**config.mk**
```make
export PLATFORM = asap7
export DESIGN_NAME = timer_setter_flat
export DESIGN_NICKNAME = d
export VERILOG_FILES = /design/src/rtl/timer_setter_if.sv /design/src/rtl/timer_setter.sv /design/src/flat_wrapper.sv
export SDC_FILE = /design/constraint.sdc
export NUM_CORES = 1
export LEC_CHECK = 0
export BUFFER_PORTS_ARGS = -buffer_cell BUFx2_ASAP7_75t_R
export CORE_ASPECT_RATIO = 1.4
export CORE_MARGIN = 1
export CORE_UTILIZATION = 52
export CORNER = BC
export CTS_CLUSTER_DIAMETER = 40
export CTS_CLUSTER_SIZE = 14
export DETAILED_ROUTE_END_ITERATION = 10
export PLACE_DENSITY = 0.76
export SYNTH_ARGS = -nofsm -noshare
export SYNTH_HDL_FRONTEND = slang
export SYNTH_SLANG_ARGS = --single-unit
export TNS_END_PERCENT = 20
```
**constraint.sdc**
```tcl
# times in ps, capacitances in fF
create_clock -name clk -period 230 [get_ports clk]
set_input_delay 34.5 -clock clk [delete_from_list [all_inputs] [get_ports clk]]
set_output_delay 34.5 -clock clk [all_outputs]
set_load 1 [all_outputs]
```
**src/rtl/timer_setter_if.sv**
```systemverilog
// timer_setter_if: bundles the debounced button levels, the counter's zero flag and
// the setter's outputs toward the countdown counter and the 7-segment mux.
// master: the setter side. slave: the environment (buttons, counter, display).
interface timer_setter_if;
  logic       btn_mode;
  logic       btn_up;
  logic       btn_down;
  logic       btn_start;
  logic       count_zero;
  logic [5:0] min_ini;
  logic [5:0] hour_ini;
  logic       rst_state;
  logic       en;
  logic       setting;
  logic       field_sel;
  logic [3:0] set_min0;
  logic [3:0] set_min1;
  logic [3:0] set_hour0;
  logic [3:0] set_hour1;

  modport master (
    input  btn_mode, btn_up, btn_down, btn_start, count_zero,
    output min_ini, hour_ini, rst_state, en, setting, field_sel,
    output set_min0, set_min1, set_hour0, set_hour1
  );

  modport slave (
    output btn_mode, btn_up, btn_down, btn_start, count_zero,
    input  min_ini, hour_ini, rst_state, en, setting, field_sel,
    input  set_min0, set_min1, set_hour0, set_hour1
  );
endinterface

```
**src/rtl/timer_setter.sv**
```systemverilog
// timer_setter: button-driven front end for the HH:MM:SS countdown timer.
// Edits the hour/minute setting, issues a one-cycle load strobe, and controls
// run/pause/done. Optional auto-repeat on held up/down: TIMER_SETTER_AUTOREPEAT_EN.
module timer_setter #(
  parameter int unsigned HOLD_CYCLES   = 50,
  parameter int unsigned REPEAT_CYCLES = 10
) (
  input logic             clk,
  input logic             rst_n,
  timer_setter_if.master  io_bus
);

  // Zero-length hold/repeat intervals make no sense; catch them at elaboration.
  if (HOLD_CYCLES < 1 || REPEAT_CYCLES < 1) begin : g_bad_cfg
    $error("timer_setter: HOLD_CYCLES and REPEAT_CYCLES must be >= 1");
  end

  typedef enum logic [2:0] {StSetMin, StSetHour, StRun, StPause, StDone} state_e;

  state_e     r_state, w_state_d;
  logic [5:0] r_min, w_min_d;
  logic [5:0] r_hour, w_hour_d;
  logic       r_rst_state, w_rst_state_d;
  logic       r_mode_prev, r_up_prev, r_down_prev, r_start_prev;

  logic w_mode_p, w_up_p, w_down_p, w_start_p;
  logic w_in_set, w_nonzero;
  logic w_rpt_up, w_rpt_dn;
  logic w_step_up, w_step_dn;

  assign w_mode_p  = io_bus.btn_mode  & ~r_mode_prev;
  assign w_up_p    = io_bus.btn_up    & ~r_up_prev;
  assign w_down_p  = io_bus.btn_down  & ~r_down_prev;
  assign w_start_p = io_bus.btn_start & ~r_start_prev;

  assign w_in_set  = (r_state == StSetMin) || (r_state == StSetHour);
  assign w_nonzero = (r_min != 6'd0) || (r_hour != 6'd0);

  // Simultaneous up+down presses cancel each other.
  assign w_step_up = (w_up_p & ~w_down_p) | w_rpt_up;
  assign w_step_dn = (w_down_p & ~w_up_p) | w_rpt_dn;

  // Button history; reset high so a button held through reset is not a press.
  always_ff @(posedge clk or negedge rst_n) begin
    if (!rst_n) begin
      r_mode_prev  <= 1'b1;
      r_up_prev    <= 1'b1;
      r_down_prev  <= 1'b1;
      r_start_prev <= 1'b1;
    end else begin
      r_mode_prev  <= io_bus.btn_mode;
      r_up_prev    <= io_bus.btn_up;
      r_down_prev  <= io_bus.btn_down;
      r_start_prev <= io_bus.btn_start;
    end
  end

`ifdef TIMER_SETTER_AUTOREPEAT_EN
  localparam int unsigned HoldW = $clog2(HOLD_CYCLES + 1);
  localparam int unsigned RepW  = $clog2(REPEAT_CYCLES + 1);

  logic             r_hold_act, w_hold_act_d;
  logic             r_hold_dn, w_hold_dn_d;
  logic             r_hold_rep, w_hold_rep_d;
  logic [HoldW-1:0] r_hold_cnt, w_hold_cnt_d;
  logic [RepW-1:0]  r_rep_cnt, w_rep_cnt_d;
  logic             w_held;

  // The tracked button is still the only one of up/down that is high.
  assign w_held = r_hold_dn ? (io_bus.btn_down & ~io_bus.btn_up)
                            : (io_bus.btn_up & ~io_bus.btn_down);

  // Hold tracking: press cycle counts as held cycle 1; first repeat at HOLD_CYCLES.
  always_comb begin
    w_hold_act_d = r_hold_act;
    w_hold_dn_d  = r_hold_dn;
    w_hold_rep_d = r_hold_rep;
    w_hold_cnt_d = r_hold_cnt;
    w_rep_cnt_d  = r_rep_cnt;
    w_rpt_up     = 1'b0;
    w_rpt_dn     = 1'b0;
    if (!w_in_set || w_start_p || w_mode_p) begin
      w_hold_act_d = 1'b0;
    end else if (w_up_p ^ w_down_p) begin
      w_hold_act_d = 1'b1;
      w_hold_dn_d  = w_down_p;
      w_hold_rep_d = 1'b0;
      w_hold_cnt_d = HoldW'(1);
      w_rep_cnt_d  = '0;
    end else if (w_up_p & w_down_p) begin
      w_hold_act_d = 1'b0;
    end else if (r_hold_act && w_held) begin
      if (!r_hold_rep) begin
        if (32'(r_hold_cnt) + 32'd1 >= HOLD_CYCLES) begin
          w_rpt_up     = ~r_hold_dn;
          w_rpt_dn     = r_hold_dn;
          w_hold_rep_d = 1'b1;
          w_rep_cnt_d  = '0;
        end else begin
          w_hold_cnt_d = r_hold_cnt + HoldW'(1);
        end
      end else begin
        if (32'(r_rep_cnt) + 32'd1 >= REPEAT_CYCLES) begin
          w_rpt_up    = ~r_hold_dn;
          w_rpt_dn    = r_hold_dn;
          w_rep_cnt_d = '0;
        end else begin
          w_rep_cnt_d = r_rep_cnt + RepW'(1);
        end
      end
    end else begin
      w_hold_act_d = 1'b0;
    end
  end

  // Hold/repeat counter registers.
  always_ff @(posedge clk or negedge rst_n) begin
    if (!rst_n) begin
      r_hold_act <= 1'b0;
      r_hold_dn  <= 1'b0;
      r_hold_rep <= 1'b0;
      r_hold_cnt <= '0;
      r_rep_cnt  <= '0;
    end else begin
      r_hold_act <= w_hold_act_d;
      r_hold_dn  <= w_hold_dn_d;
      r_hold_rep <= w_hold_rep_d;
      r_hold_cnt <= w_hold_cnt_d;
      r_rep_cnt  <= w_rep_cnt_d;
    end
  end
`else
  assign w_rpt_up = 1'b0;
  assign w_rpt_dn = 1'b0;
`endif

  // Field edit: only in SET states, and only when start/mode do not claim the cycle.
  always_comb begin
    w_min_d  = r_min;
    w_hour_d = r_hour;
    if (w_in_set && !w_start_p && !w_mode_p) begin
      if (r_state == StSetMin) begin
        if (w_step_up)      w_min_d = (r_min == 6'd59) ? 6'd0 : r_min + 6'd1;
        else if (w_step_dn) w_min_d = (r_min == 6'd0) ? 6'd59 : r_min - 6'd1;
      end else begin
        if (w_step_up)      w_hour_d = (r_hour == 6'd23) ? 6'd0 : r_hour + 6'd1;
        else if (w_step_dn) w_hour_d = (r_hour == 6'd0) ? 6'd23 : r_hour - 6'd1;
      end
    end
  end

  // Next state and load strobe; start beats mode, which beats up/down.
  always_comb begin
    w_state_d     = r_state;
    w_rst_state_d = 1'b0;
    case (r_state)
      StSetMin, StSetHour: begin
        if (w_start_p) begin
          if (w_nonzero) begin
            w_state_d     = StRun;
            w_rst_state_d = 1'b1;
          end
        end else if (w_mode_p) begin
          w_state_d = (r_state == StSetMin) ? StSetHour : StSetMin;
        end
      end
      StRun: begin
        // The counter still reads zero during the load cycle, so ignore it then.
        if (io_bus.count_zero && !r_rst_state) begin
          w_state_d = w_mode_p ? StSetMin : StDone;
        end else if (w_start_p) begin
          w_state_d = StPause;
        end else if (w_mode_p) begin
          w_state_d = StSetMin;
        end
      end
      StPause: begin
        if (w_start_p)     w_state_d = StRun;
        else if (w_mode_p) w_state_d = StSetMin;
      end
      StDone: begin
        if (w_start_p) begin
          if (w_nonzero) begin
            w_state_d     = StRun;
            w_rst_state_d = 1'b1;
          end
        end else if (w_mode_p) begin
          w_state_d = StSetMin;
        end
      end
      default: w_state_d = StSetMin;
    endcase
  end

  // State, setting values and load strobe registers.
  always_ff @(posedge clk or negedge rst_n) begin
    if (!rst_n) begin
      r_state     <= StSetMin;
      r_min       <= 6'd0;
      r_hour      <= 6'd0;
      r_rst_state <= 1'b0;
    end else begin
      r_state     <= w_state_d;
      r_min       <= w_min_d;
      r_hour      <= w_hour_d;
      r_rst_state <= w_rst_state_d;
    end
  end

  function automatic logic [3:0] bcd_tens(input logic [5:0] v);
    logic [5:0] t;
    t = v / 6'd10;
    return t[3:0];
  endfunction

  function automatic logic [3:0] bcd_ones(input logic [5:0] v);
    logic [5:0] t;
    t = v % 6'd10;
    return t[3:0];
  endfunction

  // The load cycle still looks like editing; run control starts the cycle after.
  assign io_bus.min_ini   = r_min;
  assign io_bus.hour_ini  = r_hour;
  assign io_bus.rst_state = r_rst_state;
  assign io_bus.en        = (r_state == StRun) && !r_rst_state;
  assign io_bus.setting   = w_in_set || r_rst_state;
  assign io_bus.field_sel = (r_state == StSetHour);
  assign io_bus.set_min0  = bcd_ones(r_min);
  assign io_bus.set_min1  = bcd_tens(r_min);
  assign io_bus.set_hour0 = bcd_ones(r_hour);
  assign io_bus.set_hour1 = bcd_tens(r_hour);

endmodule

```
**src/flat_wrapper.sv**
```systemverilog
// flat-port wrapper written by rule: the top's interface ports become plain ports
module timer_setter_flat 
#(
  parameter int unsigned HOLD_CYCLES   = 50,
  parameter int unsigned REPEAT_CYCLES = 10
)
  (clk, rst_n, io_bus_btn_mode, io_bus_btn_up, io_bus_btn_down, io_bus_btn_start, io_bus_count_zero, io_bus_min_ini, io_bus_hour_ini, io_bus_rst_state, io_bus_en, io_bus_setting, io_bus_field_sel, io_bus_set_min0, io_bus_set_min1, io_bus_set_hour0, io_bus_set_hour1);
  timer_setter_if io_bus_i ();
  input logic clk;
  input logic rst_n;
  input wire logic [$bits(io_bus_i.btn_mode)-1:0] io_bus_btn_mode;
  input wire logic [$bits(io_bus_i.btn_up)-1:0] io_bus_btn_up;
  input wire logic [$bits(io_bus_i.btn_down)-1:0] io_bus_btn_down;
  input wire logic [$bits(io_bus_i.btn_start)-1:0] io_bus_btn_start;
  input wire logic [$bits(io_bus_i.count_zero)-1:0] io_bus_count_zero;
  output wire logic [$bits(io_bus_i.min_ini)-1:0] io_bus_min_ini;
  output wire logic [$bits(io_bus_i.hour_ini)-1:0] io_bus_hour_ini;
  output wire logic [$bits(io_bus_i.rst_state)-1:0] io_bus_rst_state;
  output wire logic [$bits(io_bus_i.en)-1:0] io_bus_en;
  output wire logic [$bits(io_bus_i.setting)-1:0] io_bus_setting;
  output wire logic [$bits(io_bus_i.field_sel)-1:0] io_bus_field_sel;
  output wire logic [$bits(io_bus_i.set_min0)-1:0] io_bus_set_min0;
  output wire logic [$bits(io_bus_i.set_min1)-1:0] io_bus_set_min1;
  output wire logic [$bits(io_bus_i.set_hour0)-1:0] io_bus_set_hour0;
  output wire logic [$bits(io_bus_i.set_hour1)-1:0] io_bus_set_hour1;
  assign io_bus_i.btn_mode = io_bus_btn_mode;
  assign io_bus_i.btn_up = io_bus_btn_up;
  assign io_bus_i.btn_down = io_bus_btn_down;
  assign io_bus_i.btn_start = io_bus_btn_start;
  assign io_bus_i.count_zero = io_bus_count_zero;
  assign io_bus_min_ini = io_bus_i.min_ini;
  assign io_bus_hour_ini = io_bus_i.hour_ini;
  assign io_bus_rst_state = io_bus_i.rst_state;
  assign io_bus_en = io_bus_i.en;
  assign io_bus_setting = io_bus_i.setting;
  assign io_bus_field_sel = io_bus_i.field_sel;
  assign io_bus_set_min0 = io_bus_i.set_min0;
  assign io_bus_set_min1 = io_bus_i.set_min1;
  assign io_bus_set_hour0 = io_bus_i.set_hour0;
  assign io_bus_set_hour1 = io_bus_i.set_hour1;
  timer_setter #(.HOLD_CYCLES(HOLD_CYCLES), .REPEAT_CYCLES(REPEAT_CYCLES)) u_core (.clk(clk), .rst_n(rst_n), .io_bus(io_bus_i));
endmodule
```
After elaboration in Yosys (flattened, before gate mapping):

Cells that the tools add are included.

* reductions and logical operators: 20
* $add $sub $neg: 4
* equality and inequality tests: 7
* muxes and demuxes: 22
* bitwise operators: 13
* div/mod/pow operators: 4

Operator list (number)
* 6-bit two-way mux: 8
* 3-bit two-way mux: 9
* 6-bit by 1-bit adder with 6-bit output, second input constant: 2
* 6-bit by 4-bit divider with 6-bit output, second input constant: 2
* 6-bit zero test: 2
* 6-bit by 4-bit remainder unit with 6-bit output, second input constant: 2
* 3-bit case mux with 4 select lines: 1
* 6-bit nonzero test: 2
* 6-bit by 1-bit subtractor with 6-bit output, second input constant: 2
* 1-bit NOT: 7
* 1-bit AND: 6
* 3-bit by 2-bit equality test with 1-bit output, second input constant: 2
* 6-bit by 5-bit equality test with 1-bit output, second input constant: 1
* 6-bit equality test, second input constant: 1
* 3-bit AND reduction: 2
* 1-bit logical AND: 4
* 1-bit two-way mux: 4
* 3-bit by 1-bit equality test with 1-bit output, second input constant: 1
* 3-bit equality test, second input constant: 1
* 1-bit zero test: 3
* 3-bit zero test: 1
* 1-bit logical OR: 3
* 3-bit by 1-bit inequality test with 1-bit output, second input constant: 1
* 3-bit OR reduction: 1
* 2 further kinds: 2

* output and inout port bits: 32
* flip-flop bits (word level): 20

Longest topological paths before layout:

Gate-level depths: netlist of run 1.

* word-level depth: 6
* mapped depth: 6
* depth with buffers taken out: 5

Worst setup path before layout of run 1:

OpenSTA, ideal clock, no wires.

* path kind: register -> output
* from: reg u_core.r_hour[2] (netlist: u_core.io_bus.hour_ini[2])
* to: out io_bus_set_hour0[1]
* required time: 195.5 ps
* arrival time: 153.9 ps
* setup slack: 41.6 ps
* buffers on the path: 1
* stages on the path, launching flop included: 6
* path through: DFFASRHQNx1 -> BUFx2 -> NAND2x1 -> XNOR2x2 -> AND3x1 -> AO221x1

* longest elaborated chain between the ends: 1

Ends and longest elaborated chain
* start: declaration: line timer_setter.sv:22 `logic [5:0] r_hour, w_hour_d;`
* start signal: assignment: line timer_setter.sv:205 `r_hour <= w_hour_d;`
* 6-bit by 4-bit remainder unit with 6-bit output: line timer_setter.sv:218 `t = v % 6'd10;`
* end: declaration: line flat_wrapper.sv:24 `output wire logic [$bits(io_bus_i.set_hour0)-1:0] io_bus_set_hour0;`

No other way between the ends.

Worst setup path after layout of run 1:

* from: reg u_core.r_min[4] (netlist: u_core.io_bus.min_ini[4])
* to: out io_bus_set_min0[3]

* longest elaborated chain between the ends: 1

Ends and longest elaborated chain
* start: declaration: line timer_setter.sv:21 `logic [5:0] r_min, w_min_d;`
* start signal: assignment: line timer_setter.sv:204 `r_min <= w_min_d;`
* 6-bit by 4-bit remainder unit with 6-bit output: line timer_setter.sv:218
* end: declaration: line flat_wrapper.sv:22 `output wire logic [$bits(io_bus_i.set_min0)-1:0] io_bus_set_min0;`

No other way between the ends.

==> qor.yml, run 1 <==
finalHoldViolCount: 0
post-route-period-util_pct: 103
pwr_density_cell_nw_per_um2: 28500
cts_sinks: 20
ir_drop_mv: 5.36
cap_viol_max_count: 0
dp_slack_ps: 22.4
fp.dieW_um: 8.25
worstPathArrival_ps: 202
slew_headroom_pct: 77.7
synth_fa_ha_area_share_pct: 0
worst_slack_ps: -6.28
end_kind: "output pin"
clk_latency_ps: 36
clock_skew_ps: 4.65
rsz0062_at_grt: "true"
routed_wl_um: 592
syn_to_final_growth_pct: 25.6
status: "complete, but fails checks"
drcViolationCount: 0
coreArea_um2: 53.7
synthSimpleGateAreaFrac_pct: 31.2
io_pins: 39
syn_area_per_cell_um2: 0.120
synthXorXnorAreaFrac_pct: 6.77
cts_buffer_depth: 2
placed_cells: 351
h-tree-depth: 1
cts_root_buf: "BUFx2"
vias: 2413
ys_seq_area_share_pct: 26.7
fmax_ghz: 4.23
gr-total-overflow: 0
wl_per_cell_um: 1.60
synth_compound_area_share_pct: 27.1
worstMarginPinSlew_ps: 71.3
yosys_warnings: 1
cellLeakagePower_nw: 22.4
fin_crit_ps: 236
tns_ps: -21.7
yosysUniqueCellTypes: 33
firstDrtPassIters: 2
synth_comb_area_leader: "simple AND/OR/NAND/NOR gates"
core.rowCount: 32
fp.dieArea_um2: 88.6
post-route-util_pct: 66.5
cts_buffers: 3
violations: "setup timing"
drtIter0Drc: 110
cts_tree: "built"
synth_area_um2: 28.4
ys_ff_latch: 20
nets: 315
critical_path.max_fanout: 7
fin_cells: 371
drive_gt1_share_pct: 47.2
grt_use_total_pct: 8.46
slew_violations: 0
path_clk_slew_ps: 29
criticalPathCategory: "register to output pin"
numPortBuffers: 36
dpl.hpwl_um: 442
start_util_pct: 53.0
ant_nets: 0
setup_viol: 6
diodes: 0
synth_cells: 236
grt_max_degree: 21
whs_ps: 3.60
routed_via_density: 6.50
gp_congestion: 0.571
grt_pass1_wl_um: 987
die_y_um: 10.7
grt_pass1_vias: 2325
cp_data_required_time_ps: 196
critPathLaunchType: "register"
hold_path.class: "primary input to async pin"
-- flip-flops by register name (all words and copies together) (netlist names) --
name / flops
u_core.io_bus.hour_ini: 6
u_core.io_bus.min_ini: 6
u_core.io_bus.rst_state: 1
u_core.r_down_prev: 1
u_core.r_mode_prev: 1
u_core.r_start_prev: 1
u_core.r_state: 3
u_core.r_up_prev: 1
-- through the flow --
step | total power, mW | instance area (µm²)
4_1_cts | 1.01 | 35.5
3_3_place_gp | 0.886 | 33.5
5_1_grt | 1.06 | 35.7
3_5_place_dp | 0.887 | 33.5
6_report | 1.02 | 35.7
2_1_floorplan | 0.737 | 29.3
-- cell type report --
type	instances	area, µm²
Clock buffer	3	0.219
Fill cell	321	18.0
Sequential cell	20	7.58
Inverter	18	0.889
Tap cell	64	1.87
Timing Repair Buffer	65	5.34
Multi-Input combinational cell	178	18.7
Clock inverter	1	0.0729
Tie cell	22	0.962
-- worst max-delay path, cell delays in order (launching register included) --
cell         delay (ps)
DFFASRHQNx1          62
INVx2                16
BUFx6f               17
AND3x1               20
OR2x2                15
AO21x1               13
AO21x1               13
BUFx3                12
-- placed cells by master (no fill, tap or decap), drive strengths merged, types with 2 or more instances in the layout --
master / count
AO32: 2
NOR2: 9
AOI21: 5
AO221: 5
OAI21: 4
TIEHI: 20
NAND2: 24
OR4: 3
INV: 19
XNOR2: 11
OA21: 15
OA211: 11
OR2: 3
AND4: 11
AND3: 19
AND2: 19
AO21: 23
DFFASRHQN: 20
TIELO: 2
AOI22: 4
OR3: 3
BUF: 68
AO33: 2
-- path summary, 6_finish.rpt --
path | startpoint | endpoint | slack (ps) | cells after the start
worst max-delay path | u_core.io_bus.min_ini[4] | io_bus_set_min0[3] | -6 | 7
worst min-delay path | rst_n | u_core.io_bus.hour_ini[1] | 4 | 1
worst min register to register | u_core.io_bus.min_ini[2] | u_core.io_bus.min_ini[2] | 56 | 2
min in group clk | io_bus_btn_down | u_core.r_down_prev | 7 | 2
worst max register to register | u_core.io_bus.hour_ini[2] | u_core.io_bus.hour_ini[5] | 16 | 7
max in group asynchronous | rst_n | u_core.r_up_prev | 190 | 1
-- routing by layer --
metal / GRT usage [%] / wire, µm / vias to the layer above
M1: - / - / 953
M7: 0 / 0 / -
M2: 16.0 / 193 / 1297
M5: 3.17 / 27 / 0
M4: 1.75 / 44 / 34
M6: 0 / 0 / 0
M3: 19.8 / 326 / 129
-- logic make-up after synthesis --
group | after synthesis
simple gates | 95
compound gates | 71
buf+inv | 36
flops | 20
xor+xnor | 12
other cells | 2
-- power breakdown --
part	switching [mW]	internal [mW]
clock network	0.0440	0.0202
logic	0.335	0.404
registers	0.0562	0.159
-- repair_timing --
item                                    in CTS  in global routing
hold buffers                                 4                  0
gates resized for setup                     14                  2
setup buffers                               11                  1
endpoints found under the hold margin        4                  0
pin swaps                                    7                  1
endpoints found under the setup margin       9                  8
-- synth_stat cells, drive strengths merged --
master / number / share of area [%]
OR2: 3 / 0.92
OA211: 11 / 4.5
OAI21: 4 / 1.6
XNOR2: 11 / 6.2
BUF: 18 / 4.8
TIEHI: 1 / 0.15
DFFASRHQN: 20 / 27
OR3: 3 / 0.92
AND5: 1 / 0.41
AO21: 23 / 7.1
NAND3: 1 / 0.56
XOR2: 1 / 0.56
TIELO: 1 / 0.15
AO221: 5 / 2.6
AO32: 2 / 0.82
AOI21: 5 / 2.1
NOR3: 1 / 0.56
AO33: 2 / 1.0
AND4: 11 / 4.0
AOI22: 4 / 2.1
INV: 18 / 3.0
NAND2: 24 / 7.4
OR5: 1 / 0.41
OA21: 15 / 5.4
AND3: 19 / 6.0
AND2: 19 / 5.8
OR4: 3 / 1.1
NOR2: 9 / 3.2
(Power assumes the default switching activity.)
==> run 2: changes to the inputs <==
--- a/config.mk
+++ b/config.mk
@@ -13,7 +13,7 @@
 export CTS_CLUSTER_DIAMETER = 40
 export CTS_CLUSTER_SIZE = 14
 export DETAILED_ROUTE_END_ITERATION = 10
-export PLACE_DENSITY = 0.76
+export PLACE_DENSITY = 0.82
 export SYNTH_ARGS = -nofsm -noshare
 export SYNTH_HDL_FRONTEND = slang
 export SYNTH_SLANG_ARGS = --single-unit
==> qor.yml, run 2 (synthesized netlist as in run 1, its figures left out) <==
switching_share_pct: 41.6  # -1.2 points
startpoint: "u_core.io_bus.hour_ini[3]"
gp_congestion: 0.540  # -5.5%
worstMarginPinSlew_ps: 72.7  # +1.37 ps
cp_data_required_time_ps: 196  # about the same
cts_root_buf: "BUFx2"
syn_to_final_growth_pct: 29.2
drive_gt1_share_pct: 48.9  # +1.7 points
wl_m2_um: 196  # +1.6%
cts_tree: "built"
final_common_cell: "BUFx2"
power_mw: 1.06  # +4.4%
worst_slack_ps: 0.272  # +6.55 ps
end_kind: "output pin"
grt_max_degree: 21  # unchanged
critPathLaunchType: "register"
fin_area_um2: 36.7  # +2.9%
ir_drop_mv: 5.16  # -3.7%
cts_buffer_depth: 2  # unchanged
cts_buffers: 3  # unchanged
core.rowCount: 32  # unchanged
path_clk_slew_ps: 25  # -4 ps
grt_pass1_vias: 2236  # -3.8%
diodes: 0  # unchanged
firstDrtPassIters: 2  # unchanged
wl_per_cell_um: 1.60  # about the same
post-route-period-util_pct: 99.9  # -2.8 points
cap_viol_max_count: 0  # unchanged
dpl.hpwl_um: 452  # +2.2%
drcViolationCount: 0  # unchanged
routed_via_density: 6.60  # +1.4%
die_y_um: 10.7  # unchanged
tns_ps: 0  # +21.7 ps
fmax_ghz: 4.35  # +2.9%
rsz0062_at_grt: "true"
drtIter0Drc: 47  # -57%
intPower_mw: 0.621  # +6.5%
fin_crit_ps: 230  # -6.55 ps
p_sw_mw: 0.442  # +1.6%
seq_power_share_pct: 19.7  # -1.4 points
grt_use_total_pct: 8.46  # about the same
setup_viol: 0  # -6
slew_violations: 0  # unchanged
r2r_slack_ps: 28  # +12 ps
grt_pass1_wl_um: 986  # -0.10%
r2r_cells: 6  # -1
vias: 2500  # +3.6%
ant_nets: 0  # unchanged
start_util_pct: 53.0  # unchanged
clk_latency_ps: 35  # -2 ps
gr-total-overflow: 0  # unchanged
finalHoldViolCount: 0  # unchanged
clkPwrFrac_pct: 7.4  # +1.1 points
mostFrequentLayoutCells: "BUFx2 (38), BUFx3 (33), AO21x1 (23), NAND2x1 (23)"
status: "finished, final reports clean"
coreArea_um2: 53.7  # unchanged
critical_path.max_fanout: 5  # -2
combPwrFrac_pct: 72.9  # +0.3 points
pwr_density_cell_nw_per_um2: 28900  # +1.4%
h-tree-depth: 1  # unchanged
worstPathArrival_ps: 195  # -7 ps
hold_path.class: "primary input to async pin"
fp.dieW_um: 8.25  # unchanged
slew_headroom_pct: 77.3  # -0.43 points
io_pins: 39  # unchanged
clock_skew_ps: 3.05  # -1.60 ps
placed_area_um2: 33.5  # -0.26%
fp.dieArea_um2: 88.6  # unchanged
cellLeakagePower_nw: 23.5  # +5.0%
wl_m4_um: 56  # +27%
criticalPathCategory: "register to output pin"
dp_slack_ps: 25.2  # +2.88 ps
nets: 323  # +2.5%
routed_wl_um: 605  # +2.2%
r2r-start: "u_core.io_bus.min_ini[2]"
dr_wl_m3_um: 333  # +2.1%
numPortBuffers: 36  # unchanged
cts_sinks: 20  # unchanged
## run 2: cell types whose count changed in the layout (fill, tap and decap cells not counted)
cell / delta
BUFx6f: +2
BUFx3: +5
AND2x4: +1
BUFx2: +1
INVx3: -1
NOR2x1: -2
NAND2x1: +1
NAND2x2: -1
BUFx8: +1
INVx2: -1
AND2x2: -1
NOR2x2: +2
INVx4: +1
## run 2: per-stage QoR
step | cells | hold WS [ps] | util [%]
floorplan | 256 | 8.71 | -
global placement | 350 | 38.1 | 62.4
detailed placement | 350 | 38.1 | 62.4
CTS | 370 | 5.10 | 66.2
global route | 379 | 5.14 | 68.5
finish | 379 | 5.07 | 68.5
## run 2: worst paths after layout
kind / to
min: u_core.io_bus.min_ini[5]
max: io_bus_set_hour0[2]
min reg2reg: u_core.r_state[2]
max reg2reg: u_core.io_bus.rst_state
min in group clk: u_core.r_up_prev
max in group asynchronous: u_core.r_up_prev
## run 2: final cells by class
cell class                      instances  area [µm²]
Clock buffer                            4       0.394
Fill cell                             295        16.9
Inverter                               18       0.919
Multi-Input combinational cell        178        18.9
Sequential cell                        20        7.58
Tap cell                               64        1.87
Tie cell                               22       0.962
Timing Repair Buffer                   73        6.14
## run 2: per-layer routing
layer  share of wire, %  global-route usage, %  vias to the layer above
M7                    0                      0                        -
M6                    0                      0                        0
M5                  3.0                   2.28                        0
M4                  9.3                   2.03                       21
M3                   55                   19.7                      163
M2                   32                   16.7                     1347
M1                    -                      -                      969
## run 2: timing repair
action / 4_1_cts / 5_1_grt
hold buffers: 4 / 0
resized for setup: 8 / 12
endpoints found under the setup margin: 8 / 8
setup buffers: 12 / 9
pin swaps: 2 / 4
hold endpoints to repair: 4 / 0
## run 2: worst max-delay path: stages (launching register included)
cell	delay, ps
DFFASRHQNx1	61
BUFx3	23
AND3x1	15
AO21x1	16
OA211x2	22
AOI21x1	10
BUFx3	13
## run 2: power groups by stage
| stage | clock, mW | sequential, mW | combinational, mW |
|---|---|---|---|
| detailed placement | 0 | 0.232 | 0.652 |
| finish | 0.0787 | 0.210 | 0.774 |
| global route | 0.0823 | 0.214 | 0.808 |
| CTS | 0.0802 | 0.210 | 0.726 |
| global placement | 0 | 0.231 | 0.648 |
| floorplan | 0 | 0.201 | 0.536 |
==> run 3: changes to the inputs <==
--- a/config.mk
+++ b/config.mk
@@ -13,7 +13,7 @@
 export CTS_CLUSTER_DIAMETER = 40
 export CTS_CLUSTER_SIZE = 14
 export DETAILED_ROUTE_END_ITERATION = 10
-export PLACE_DENSITY = 0.82
+export PLACE_DENSITY = 0.85
 export SYNTH_ARGS = -nofsm -noshare
 export SYNTH_HDL_FRONTEND = slang
 export SYNTH_SLANG_ARGS = --single-unit
==> constraint.sdc (replaced) <==
# times in ps, capacitances in fF
create_clock -name clk -period 200 [get_ports clk]
set_input_delay 30 -clock clk [delete_from_list [all_inputs] [get_ports clk]]
set_output_delay 30 -clock clk [all_outputs]
set_load 1 [all_outputs]
==> qor.yml, run 3 (synthesized netlist as in run 1, its figures left out) <==
cap_viol_max_count: 0  # unchanged
seq_area_um2: 7.58  # unchanged
wl_per_cell_um: 1.62  # +1.7%
routed_via_density: 6.54  # -0.90%
post-route-util_pct: 69.1  # +0.65 points
worstMarginPinSlew_ps: 74.7  # +2.01 ps
diodes: 0  # unchanged
firstDrtPassIters: 4  # +2
crit_buf_inv: 3  # +1
pwr_density_cell_nw_per_um2: 33100  # +15%
crit_family: "flip-flops"
cts_buffer_depth: 2  # unchanged
cts_tree: "built"
worst_slack_ps: -23.4  # -23.7 ps
gp_congestion: 0.515  # -4.6%
routed_wl_um: 617  # +2.0%
cellLeakagePower_nw: 24.0  # +2.2%
grt_use_total_pct: 8.69  # +0.23 points
fin_crit_ps: 223
dpl.hpwl_um: 453  # +0.38%
fmax_ghz: 4.48
coreArea_um2: 53.7  # unchanged
slew_violations: 0  # unchanged
critical_path.max_fanout: 7  # +2
status: "complete, but fails checks"
placed_cells: 362  # +3.4%
nets: 325  # +0.62%
worstPathArrival_ps: 193  # -2 ps
wl_m4_um: 54  # -3.6%
whs_ps: 0.558  # -4.51 ps
end_kind: "output pin"
cts_sinks: 20  # unchanged
ir_drop_mv: 4.94  # -4.3%
path_clk_slew_ps: 26  # about the same
clock_skew_ps: 2.94  # -0.112 ps
finalHoldViolCount: 0  # unchanged
rsz0062_at_grt: "true"
dr_wl_m3_um: 340  # +2.1%
cpPeakStageDelay_ps: 60  # about the same
multiInputGateArea_um2: 18.9  # +0.39%
fp.dieW_um: 8.25  # unchanged
crit_top_cell: "AO21x1"
syn_to_final_growth_pct: 30.5
placed_area_um2: 34.7  # +3.8%
drive_gt1_share_pct: 49.7  # +0.79 points
h-tree-depth: 1  # unchanged
fin_area_um2: 37.1  # +0.95%
cts_root_buf: "BUFx2"
worstPathCellList: "BUFx3 > BUFx6f > AO21x1 > AO21x1 > OA21x2 > BUFx2"
die_y_um: 10.7  # unchanged
post-route-period-util_pct: 112
grt_max_degree: 21  # unchanged
drcViolationCount: 0  # unchanged
grt_pass1_vias: 2377  # +6.3%
fp.dieArea_um2: 88.6  # unchanged
wl_m2_um: 199  # +1.5%
critPathLaunchType: "register"
criticalPathCategory: "register to output pin"
setup_viol: 15  # +15
drtIter0Drc: 54  # +15%
cts_buffers: 3  # unchanged
cp_data_required_time_ps: 170  # -25 ps
cpMaxStageDelayCell: "DFFASRHQNx1"
hold_path.class: "primary input to async pin"
gr-total-overflow: 0  # unchanged
numPortBuffers: 36  # unchanged
fin_cells: 380  # +0.26%
io_pins: 39  # unchanged
final_common_cell: "BUFx2"
core.rowCount: 32  # unchanged
vias: 2484  # -0.64%
ant_nets: 0  # unchanged
start_util_pct: 53.0  # unchanged
mostFrequentLayoutCells: "BUFx2 (37), BUFx3 (32), AO21x1 (23)"
violations: "setup timing"
slew_headroom_pct: 76.7  # -0.63 points
fillers: 280  # -5.1%
grt_pass1_wl_mm: 1.01  # +2.7%
clk_latency_ps: 35  # about the same
==> run 3: cell types whose count changed in the layout (fill, tap and decap cells not counted) <==
cell,change
AND4x1,-1
AND4x2,+1
BUFx2,-1
BUFx3,-1
BUFx4f,-1
BUFx6f,+5
BUFx8,-1
NAND2x1,-1
NAND2x2,+1
==> run 3: layout make-up <==
type / instances / area share [%]
Multi-Input combinational cell: 178 / 51.1
Sequential cell: 20 / 20.4
Timing Repair Buffer: 75 / 17.8
Tap cell: 64 / 5.03
Tie cell: 22 / 2.60
Inverter: 18 / 2.48
Clock buffer: 3 / 0.590
==> run 3: power breakdown <==
group          internal, mW  switching (mW)
combinational         0.510           0.411
clock                0.0206          0.0475
sequential            0.183          0.0562
total                 0.713           0.515
==> run 3: what timing repair did <==
| action | in CTS | in global routing |
|---|---|---|
| pin swaps | 8 | 8 |
| hold endpoints to repair | 4 | 0 |
| setup endpoints to repair | 10 | 18 |
| hold buffers | 4 | 0 |
| resized for setup | 21 | 5 |
| setup buffers | 11 | 0 |
==> run 3: metrics by stage <==
stage | TNS, ps | setup WS [ps] | total power, mW
2_1_floorplan | 0 | 16.1 | 0.847
3_3_place_gp | 0 | 12.9 | 1.07
3_5_place_dp | 0 | 10.7 | 1.08
4_1_cts | -216 | -22.5 | 1.22
5_1_grt | -299 | -28.9 | 1.27
6_report | -228 | -23.4 | 1.23
==> run 3: final timing paths <==
| check | cells past startpoint | slack (ps) | start | end |
|---|---|---|---|---|
| setup reg to reg | 7 | -16 | u_core.io_bus.hour_ini[2] | u_core.io_bus.hour_ini[5] |
| min in group clk | 2 | 5 | io_bus_btn_up | u_core.r_up_prev |
| setup / recovery | 6 | -23 | u_core.io_bus.hour_ini[2] | io_bus_set_hour0[3] |
| hold reg to reg | 2 | 58 | u_core.io_bus.min_ini[3] | u_core.io_bus.min_ini[3] |
| hold / removal | 1 | 0.6 | rst_n | u_core.io_bus.min_ini[0] |
| max in group asynchronous | 1 | 161 | rst_n | u_core.r_start_prev |
==> run 3: worst reg2reg max path, stage by stage (launching register included) <==
cell	delay [ps]
DFFASRHQNx1	60
BUFx3	24
BUFx3	15
NOR3x1	20
AND2x2	22
AND5x1	31
XNOR2x2	27
NOR2x1	8
==> run 3: layer usage <==
layer | vias up | GRT usage [%] | part of all wire [%]
M7 | - | 0 | 0
M1 | 972 | - | -
M6 | 0 | 0 | 0
M3 | 132 | 20.1 | 55
M5 | 0 | 2.67 | 3.6
M2 | 1354 | 17.2 | 32
M4 | 26 | 1.84 | 8.8
